File: config.mk
export PLATFORM = ihp-sg13g2
export DESIGN_NAME = decode_queue
export DESIGN_NICKNAME = d
export VERILOG_FILES = /design/src/rtl/decode_queue.sv
export SDC_FILE = /design/constraint.sdc
export NUM_CORES = 1
export LEC_CHECK = 0
export ABC_AREA = 1
export BUFFER_PORTS_ARGS = -buffer_cell sg13g2_buf_2
export CORE_MARGIN = 24
export CORE_UTILIZATION = 60
export CTS_CLUSTER_SIZE = 8
export DETAILED_ROUTE_END_ITERATION = 16
export PLACE_DENSITY = 0.94
export SETUP_SLACK_MARGIN = 0.2
export SYNTH_ARGS = -nofsm -noshare
export SYNTH_HDL_FRONTEND = slang
export SYNTH_SLANG_ARGS = --single-unit
File: constraint.sdc
create_clock -name clk -period 1.5 [get_ports clk]
set_input_delay 0.15 -clock clk [delete_from_list [all_inputs] [get_ports clk]]
set_output_delay 0.15 -clock clk [all_outputs]
set_load 0.02 [all_outputs]
File: src/rtl/decode_queue.sv
// Instruction queue between fetch and decode: a circular buffer that pre-decodes
// control/memory/reserved flags and delay-slot membership at push time.
module decode_queue #(
    parameter int DEPTH = 4,
    parameter int CNT_W = 3
) (
    input  logic             clk,
    input  logic             rst,
    input  logic             flush,
    input  logic             in_valid,
    input  logic [31:0]      in_instr,
    input  logic [31:0]      in_pc,
    output logic             in_ready,
    output logic             out_valid,
    input  logic             out_ready,
    output logic [31:0]      out_instr,
    output logic [31:0]      out_pc,
    output logic             out_is_bj,
    output logic             out_mem_read,
    output logic             out_mem_write,
    output logic             out_ri,
    output logic             out_in_ds,
    output logic [CNT_W-1:0] count
);

    localparam int               PTR_W    = $clog2(DEPTH);
    localparam logic [CNT_W-1:0] FULL_CNT = CNT_W'(DEPTH);
    localparam logic [CNT_W-1:0] CNT_ONE  = CNT_W'(1);
    localparam logic [PTR_W-1:0] PTR_ONE  = PTR_W'(1);

    typedef struct packed {
        logic [31:0] instr;
        logic [31:0] pc;
        logic        is_bj;
        logic        mem_read;
        logic        mem_write;
        logic        ri;
        logic        in_ds;
    } entry_t;

    function automatic logic f_is_bj(input logic [31:0] instr);
        logic r;
        case (instr[31:26]) inside
            [6'h01:6'h07]: r = 1'b1;
            6'h00:         r = (instr[5:0] == 6'h08) || (instr[5:0] == 6'h09);
            default:       r = 1'b0;
        endcase
        return r;
    endfunction

    function automatic logic f_mem_read(input logic [31:0] instr);
        logic r;
        case (instr[31:26])
            6'h20, 6'h21, 6'h23, 6'h24, 6'h25: r = 1'b1;
            default:                           r = 1'b0;
        endcase
        return r;
    endfunction

    function automatic logic f_mem_write(input logic [31:0] instr);
        logic r;
        case (instr[31:26])
            6'h28, 6'h29, 6'h2B: r = 1'b1;
            default:             r = 1'b0;
        endcase
        return r;
    endfunction

    function automatic logic f_ri(input logic [31:0] instr);
        logic r;
        case (instr[31:26]) inside
            [6'h00:6'h10], 6'h1C, 6'h20, 6'h21, 6'h23, 6'h24, 6'h25,
            6'h28, 6'h29, 6'h2B: r = 1'b0;
            default:             r = 1'b1;
        endcase
        return r;
    endfunction

    entry_t           mem_r [DEPTH];
    entry_t           head_r;
    entry_t           head_next_s;
    entry_t           new_entry_s;
    logic [PTR_W-1:0] wr_ptr_r;
    logic [PTR_W-1:0] rd_ptr_r;
    logic [PTR_W-1:0] wr_ptr_next_s;
    logic [PTR_W-1:0] rd_ptr_next_s;
    logic [CNT_W-1:0] count_r;
    logic [CNT_W-1:0] count_next_s;
    logic             ds_pending_r;
    logic             ds_pending_next_s;
    logic             in_ready_r;
    logic             out_valid_r;
    logic             push_s;
    logic             pop_s;

    assign push_s = in_valid & in_ready_r & ~flush;
    assign pop_s  = out_valid_r & out_ready & ~flush;

    // Pre-decode the incoming word; delay-slot status comes from the previous push.
    always_comb begin
        new_entry_s.instr     = in_instr;
        new_entry_s.pc        = in_pc;
        new_entry_s.is_bj     = f_is_bj(in_instr);
        new_entry_s.mem_read  = f_mem_read(in_instr);
        new_entry_s.mem_write = f_mem_write(in_instr);
        new_entry_s.ri        = f_ri(in_instr);
        new_entry_s.in_ds     = ds_pending_r;
    end

    // Next pointers, occupancy, delay-slot tracker and next head entry.
    always_comb begin
        wr_ptr_next_s     = wr_ptr_r;
        rd_ptr_next_s     = rd_ptr_r;
        count_next_s      = count_r;
        ds_pending_next_s = ds_pending_r;
        head_next_s       = '0;
        if (flush) begin
            wr_ptr_next_s     = '0;
            rd_ptr_next_s     = '0;
            count_next_s      = '0;
            ds_pending_next_s = 1'b0;
        end else begin
            if (push_s) begin
                wr_ptr_next_s     = wr_ptr_r + PTR_ONE;
                ds_pending_next_s = new_entry_s.is_bj;
            end else begin
                wr_ptr_next_s     = wr_ptr_r;
                ds_pending_next_s = ds_pending_r;
            end
            if (pop_s) begin
                rd_ptr_next_s = rd_ptr_r + PTR_ONE;
            end else begin
                rd_ptr_next_s = rd_ptr_r;
            end
            case ({push_s, pop_s})
                2'b10:   count_next_s = count_r + CNT_ONE;
                2'b01:   count_next_s = count_r - CNT_ONE;
                default: count_next_s = count_r;
            endcase
        end
        // The word being written this cycle becomes the head only when it lands on the new read slot.
        if (count_next_s == '0) begin
            head_next_s = '0;
        end else if (push_s && (wr_ptr_r == rd_ptr_next_s)) begin
            head_next_s = new_entry_s;
        end else begin
            head_next_s = mem_r[rd_ptr_next_s];
        end
    end

    // Control state and registered head/handshake outputs.
    always_ff @(posedge clk) begin
        if (rst) begin
            wr_ptr_r     <= '0;
            rd_ptr_r     <= '0;
            count_r      <= '0;
            ds_pending_r <= 1'b0;
            in_ready_r   <= 1'b1;
            out_valid_r  <= 1'b0;
            head_r       <= '0;
        end else begin
            wr_ptr_r     <= wr_ptr_next_s;
            rd_ptr_r     <= rd_ptr_next_s;
            count_r      <= count_next_s;
            ds_pending_r <= ds_pending_next_s;
            in_ready_r   <= (count_next_s != FULL_CNT);
            out_valid_r  <= (count_next_s != '0);
            head_r       <= head_next_s;
        end
    end

    // Entry storage; contents need no reset since the head is masked when empty.
    always_ff @(posedge clk) begin
        if (push_s && !rst) begin
            mem_r[wr_ptr_r] <= new_entry_s;
        end
    end

    assign in_ready      = in_ready_r;
    assign out_valid     = out_valid_r;
    assign count         = count_r;
    assign out_instr     = head_r.instr;
    assign out_pc        = head_r.pc;
    assign out_is_bj     = head_r.is_bj;
    assign out_mem_read  = head_r.mem_read;
    assign out_mem_write = head_r.mem_write;
    assign out_ri        = head_r.ri;
    assign out_in_ds     = head_r.in_ds;

endmodule

==> results of run 1 <==
-- worst max-delay path: stages (launching register included) --
cell      delay, ns
dfrbpq_2       0.20
nand2_2        0.06
buf_2          0.09
buf_8          0.07
nor2b_2        0.12
nor2_2         0.06
nor2_2         0.12
nand3_1        0.16
nand3_1        0.14
nor2b_2        0.18
buf_4          0.17
buf_1          0.14
nor2b_2        0.05
-- repair_timing --
action / CTS / global route
endpoints found under the setup margin: 72 / 278
hold endpoints to repair: 1 / 0
gates resized for setup: 131 / 315
setup buffers: 19 / 38
hold buffers: 1 / 0
pin swaps: 49 / 73
-- routing by layer --
layer   share of wire  wire length [um]  track usage  vias to the layer above
Metal4           0.20             21800       0.0268                       65
Metal1              -                 -            -                     8055
Metal3           0.36             38500        0.178                     2407
Metal2           0.43             46400        0.352                     9234
Metal5         0.0027               291            0                        -
-- cell type report --
type / instances / share of cell area
inverters: 157 / 0.0204
flip-flops and latches: 355 / 0.398
tie cells: 355 / 0.0589
repair buffers: 472 / 0.178
clock buffers: 58 / 0.0557
multi-input cells: 1393 / 0.290
-- power groups by stage --
stage                     Combinational (mW)  Clock (mW)  Sequential (mW)
after global routing                    3.20        8.47             14.2
after CTS                               2.48        7.97             14.1
after floorplan                         1.69           0             14.2
final                                   3.03        8.25             14.2
after detailed placement                2.31           0             14.2
after global placement                  2.19           0             14.2
-- per-stage QoR --
step,setup TNS [ns],hold WS [ns],power (mW)
after floorplan,0,0.265,15.9
after global placement,0,0.275,16.4
after detailed placement,-3.32,0.279,16.5
after CTS,0,0.0478,24.6
after global routing,-18.15,0.0520,25.9
final,-10.37,0.0672,25.5
-- placed cells by master (no fill, tap or decap), types with 2 or more instances in the layout --
| cell | Yosys | routed |
|---|---|---|
| buf_2 | 68 | 208 |
| buf_4 | 32 | 32 |
| inv_2 | 4 | 4 |
| tiehi | 1 | 355 |
| nand2b_1 | 140 | 139 |
| inv_4 | 0 | 3 |
| a21oi_2 | 0 | 3 |
| nor3_1 | 4 | 4 |
| nor2b_2 | 71 | 71 |
| a21oi_1 | 15 | 12 |
| nand2_1 | 496 | 388 |
| nand2_2 | 7 | 115 |
| inv_1 | 152 | 149 |
| nor2_1 | 24 | 19 |
| nand3b_1 | 70 | 70 |
| buf_8 | 12 | 69 |
| nor2_2 | 8 | 13 |
| xnor2_1 | 2 | 2 |
| o21ai_1 | 269 | 269 |
| buf_1 | 43 | 99 |
| nand3_1 | 285 | 285 |
| dfrbpq_1 | 355 | 352 |
| buf_16 | 9 | 121 |
| dfrbpq_2 | 0 | 3 |
-- worst paths after layout --
path | to | cells after the start | from
setup / recovery | out_pc[31] | 12 | out_valid
hold / removal | mem_r[3][24] | 3 | in_pc[19]
setup reg to reg | out_pc[31] | 12 | out_valid
hold reg to reg | mem_r[2][53] | 2 | mem_r[2][53]
-- registers in the layout, indices dropped and copies added, names as in the netlist, 2 cells and up --
register / count
out_pc: 32
out_instr: 32
mem_r: 276
rd_ptr_r: 2
count: 3
wr_ptr_r: 2
-- synthesized netlist by cell type (all sizes together), types with 2 or more instances --
library cell / n / area (um2)
nand3: 285 / 2590
dfrbpq: 355 / 17400
xnor2: 2 / 29.0
nor2b: 71 / 902
buf: 164 / 2080
a21oi: 15 / 136
nand2: 503 / 3680
inv: 157 / 875
nor3: 4 / 36.3
nand2b: 140 / 1270
nor2: 32 / 261
o21ai: 269 / 2440
nand3b: 70 / 889
-- cell families after synthesis --
kind of cell | Yosys count | synth area share
xor+xnor | 3 | 0.00134
other cells | 1 | 0.000223
buf+inv | 321 | 0.0908
compound gates | 284 | 0.0790
flops | 355 | 0.533
simple gates | 1106 | 0.295
==> impl_metrics.yaml, run 1 <==
outcome:
  outcome: "complete, but fails checks"
  violations: "negative setup slack"
power_and_ir_drop:
  seq_power_share: 0.558
  internal_power_mw: 20.3
  power_frac_clock: 0.324
  combPwrFrac: 0.119
  irDropWorstVdd_mv: 25.8
  p_per_area_nw_per_um2: 583
  p_switching_mw: 5.21
  swShare: 0.204
  leakage_nw: 1100
route:
  wl_per_cell_um: 38.3
  drc_errors: 0
  vias: 19800
  firstDrtPassIters: 5
  route.antenna.remaining_nets: 0
  postRouteWirelength_um: 107000
  first_iter_violations: 2568
  vias_per_cell: 7.08
timing:
  fin_crit_sh: 1.13
  setup_slack_ns: -0.200
  fmax_ghz: 0.588
  setup_violations: 82
  drv_fanout: 0
  slew_headroom: 0.897
  fin_skew_ns: 0.0153
  period_needed_ns: 1.70
  final_hold_viol_count: 0
  slew_viol_final: 0
  rsz0062_at_grt: "true"
  tightest_slew_ns: 0.258
finish:
  area.growth.synth_to_final_pct: 34.2
  antennaDiodeCount: 0
  nNetsFinal: 2857
  ff_latch_area_um2: 17400
  fillers: 1511
  multiInputGateArea_um2: 12700
  fin_cells: 2790
  drive_above_1_share: 0.231
  final_area_um2: 43700
  fin_util: 0.815
floorplanning:
  tap_cells: 0
  core_um2: 53700
  die_h_um: 281
  io_pins: 143
  num_rows: 61
  start_util: 0.607
  die_width_um: 281
  dieArea_um2: 79000
placed_design:
  dp_cells: 2674
  io_buffers: 142
  place_ws_ns: -0.119
  dp_hpwl_um: 52200
  post_dp_cell_area_um2: 37300
  place.gp.congestion: 0.518
synth:
  synth_cell_types: 24
  avgSynthCellArea_um2: 15.8
  ys_seq_area_frac: 0.533
  synthFlopType: "dfrbpq_1"
  synth_warnings: 1
  postSynthCellCount: 2070
  synth-seq-cells: 355
  syn_area_um2: 32600
critical_path:
  cp-end-kind: "register"
  cp_data_arrival_time_ns: 1.91
  criticalPathCategory: "reg2reg"
  cp_data_required_time_ns: 1.71
  worstPathMaxFanout: 7
  start_kind: "register"
  rrSetupSlack_ns: -0.20
clock_network:
  clockBufferDepth: 3
  cts_tree: "built"
  cts_buffers: 54
  clk_latency_ns: 0.33
  htree_num_levels: 3
  cts_root_buffer: "buf_8"
  clock_sinks: 355
  path_clk_slew_ns: 0.03
global_route:
  antenna_found_initial: 0
  globalRouteOverflowTotal: 0
  grt_pass1_vias: 17000
  track_usage: 0.134
  grt_max_degree: 9
  grt_pass1_wl_um: 126000
worst_hold_path:
  hold_path_class: "in2reg"
flow_run:
  maxCapViolations: 0
Note: power is estimated with default switching activity, not from simulation.
==> run 2: changes to the inputs <==
--- a/config.mk
+++ b/config.mk
@@ -12,7 +12,8 @@
 export CTS_CLUSTER_SIZE = 8
 export DETAILED_ROUTE_END_ITERATION = 16
 export PLACE_DENSITY = 0.94
-export SETUP_SLACK_MARGIN = 0.2
+export SETUP_SLACK_MARGIN = 0.15
 export SYNTH_ARGS = -nofsm -noshare
 export SYNTH_HDL_FRONTEND = slang
 export SYNTH_SLANG_ARGS = --single-unit
+export TNS_END_PERCENT = 100
==> constraint.sdc (replaced) <==
create_clock -name clk -period 1.9 [get_ports clk]
set_input_delay 0.19 -clock clk [delete_from_list [all_inputs] [get_ports clk]]
set_output_delay 0.19 -clock clk [all_outputs]
set_load 0.02 [all_outputs]
==> run 2 against run 1 <==
Effect of this change:
- first-iteration DRC count down 55%
- maximum frequency up 0.59%
- largest power group unchanged
- clock skew down 0.0022 ns
- combinational power down 39%
- cell count down 2.6%
- worst setup slack better by 0.41 ns
- critical endpoint is now out_pc[29]
- clock power down 24%
- design area down 11%
- the flow now finishes without violations
- flip-flop and latch count unchanged
- critical path type unchanged
==> impl_metrics.yaml, run 2 (same netlist as run 1, synthesis figures left out) <==
clock_network:
  clk_latency_ns: 0.33
  path_clk_slew_ns: 0.03
  cts_root_buffer: "buf_8"
  cts_tree: "built"
  htree_num_levels: 3
  clockBufferDepth: 3
  cts_buffers: 54
  clock_sinks: 355
route:
  metal3_wirelength_um: 26800
  route.antenna.remaining_nets: 0
  firstDrtPassIters: 5
  metal2Wirelength_um: 35600
  vias_per_cell: 5.82
  first_iter_violations: 1146
  wl_per_cell_um: 24.9
  top_layer: "Metal5"
  drc_errors: 0
  postRouteWirelength_um: 67700
  metal4_length_um: 5280
  vias: 15800
finish:
  nNetsFinal: 2784
  largest_register_ffs: 276
  drive_above_1_share: 0.135
  area.growth.synth_to_final_pct: 19.7
  final_area_um2: 39000
  antennaDiodeCount: 0
  final_common_cell: "nand2_1"
  mostFrequentLayoutCells: "496 x nand2_1, 355 x tiehi, 354 x dfrbpq_1"
  top_register: "mem_r"
critical_path:
  crit_family: "simple AND/OR/NAND/NOR gates"
  cp_cell_sequence: "nand3_1, xnor2_1, nand2_1, xnor2_1, buf_4, buf_1, buf_1, nand3_1, nand2_1, nor2b_2"
  cp-end-kind: "register"
  worstPathMaxFanout: 8
  cp_data_required_time_ns: 2.10
  cp_data_arrival_time_ns: 1.89
  crit_buf_inv: 3
  cpMaxStageDelayCell: "dfrbpq_2"
  start_kind: "register"
  criticalPathCategory: "reg2reg"
  cpPeakStageDelay_ns: 0.21
placed_design:
  post_dp_cell_area_um2: 36400
  place.gp.congestion: 0.504
  io_buffers: 142
  dp_hpwl_um: 50300
floorplanning:
  dieArea_um2: 79000
  core_um2: 53700
  die_h_um: 281
  die_width_um: 281
  num_rows: 61
  io_pins: 143
  start_util: 0.607
  tap_cells: 0
power_and_ir_drop:
  irDropWorstVdd_mv: 26.6
  p_per_area_nw_per_um2: 493
  leakage_nw: 1200
global_route:
  grt_max_degree: 9
  antenna_found_initial: 0
  track_usage: 0.108
  grt_pass1_vias: 15300
  grt_pass1_wl_um: 105000
  globalRouteOverflowTotal: 0
timing:
  setup_tns_ns: 0
  fin_skew_ns: 0.0132
  period_needed_ns: 1.69
  fin_crit_sh: 0.889
  setup_violations: 0
  slew_headroom: 0.893
  hold_slack_ns: 0.0447
  final_hold_viol_count: 0
  rsz0062_at_grt: "true"
  tightest_slew_ns: 0.268
  slew_viol_final: 0
  drv_fanout: 0
  fmax_ghz: 0.592
outcome:
  outcome: "completed"
worst_hold_path:
  hold_path_class: "in2reg"
flow_run:
  maxCapViolations: 0
==> run 2: path summary, 6_finish.rpt <==
| check | start | end | slack, ns | cells after the start |
|---|---|---|---|---|
| worst max-delay path | out_valid | out_pc[29] | 0.21 | 10 |
| worst min-delay path | rst | rd_ptr_r[0] | 0.04 | 2 |
| worst max register to register | out_valid | out_pc[29] | 0.21 | 10 |
| worst min register to register | mem_r[0][65] | mem_r[0][65] | 0.29 | 2 |
==> run 2: cell type report <==
class                   instances  area, um2
repair buffers                399       3520
tie cells                     355       2580
flip-flops and latches        355      17400
multi-input cells            1393      12300
clock buffers                  58       2430
inverters                     157        875
fillers                      2255      14600
==> run 2: report_power, final <==
| group | internal (mW) | switching [mW] | total, mW |
|---|---|---|---|
| clock | 4.07 | 2.18 | 6.25 |
| combinational | 0.835 | 1.00 | 1.84 |
| sequential | 10.9 | 0.207 | 11.2 |
==> run 2: metal layers <==
| layer | vias up | GRT usage |
|---|---|---|
| Metal1 | 7900 | - |
| Metal3 | 790 | 0.154 |
| Metal4 | 11 | 0.00737 |
| Metal5 | - | 0 |
| Metal2 | 7102 | 0.287 |
==> run 2: through the flow <==
| step | worst slack, ns | power, mW | cells | util |
|---|---|---|---|---|
| after floorplan | 0.510 | 12.5 | 2424 | - |
| after global placement | 0.175 | 12.9 | 2649 | 0.678 |
| after detailed placement | 0.0521 | 13.0 | 2650 | 0.679 |
| after CTS | 0.147 | 19.2 | 2712 | 0.725 |
| after global routing | 0.111 | 19.8 | 2717 | 0.727 |
| final | 0.210 | 19.2 | 2717 | 0.727 |
==> run 2: timing repair <==
action	in CTS	in global routing
setup endpoints to repair	51	57
gates resized for setup	9	30
setup buffers	4	5
pin swaps	2	4
hold buffers	0	0
gates cloned	0	0
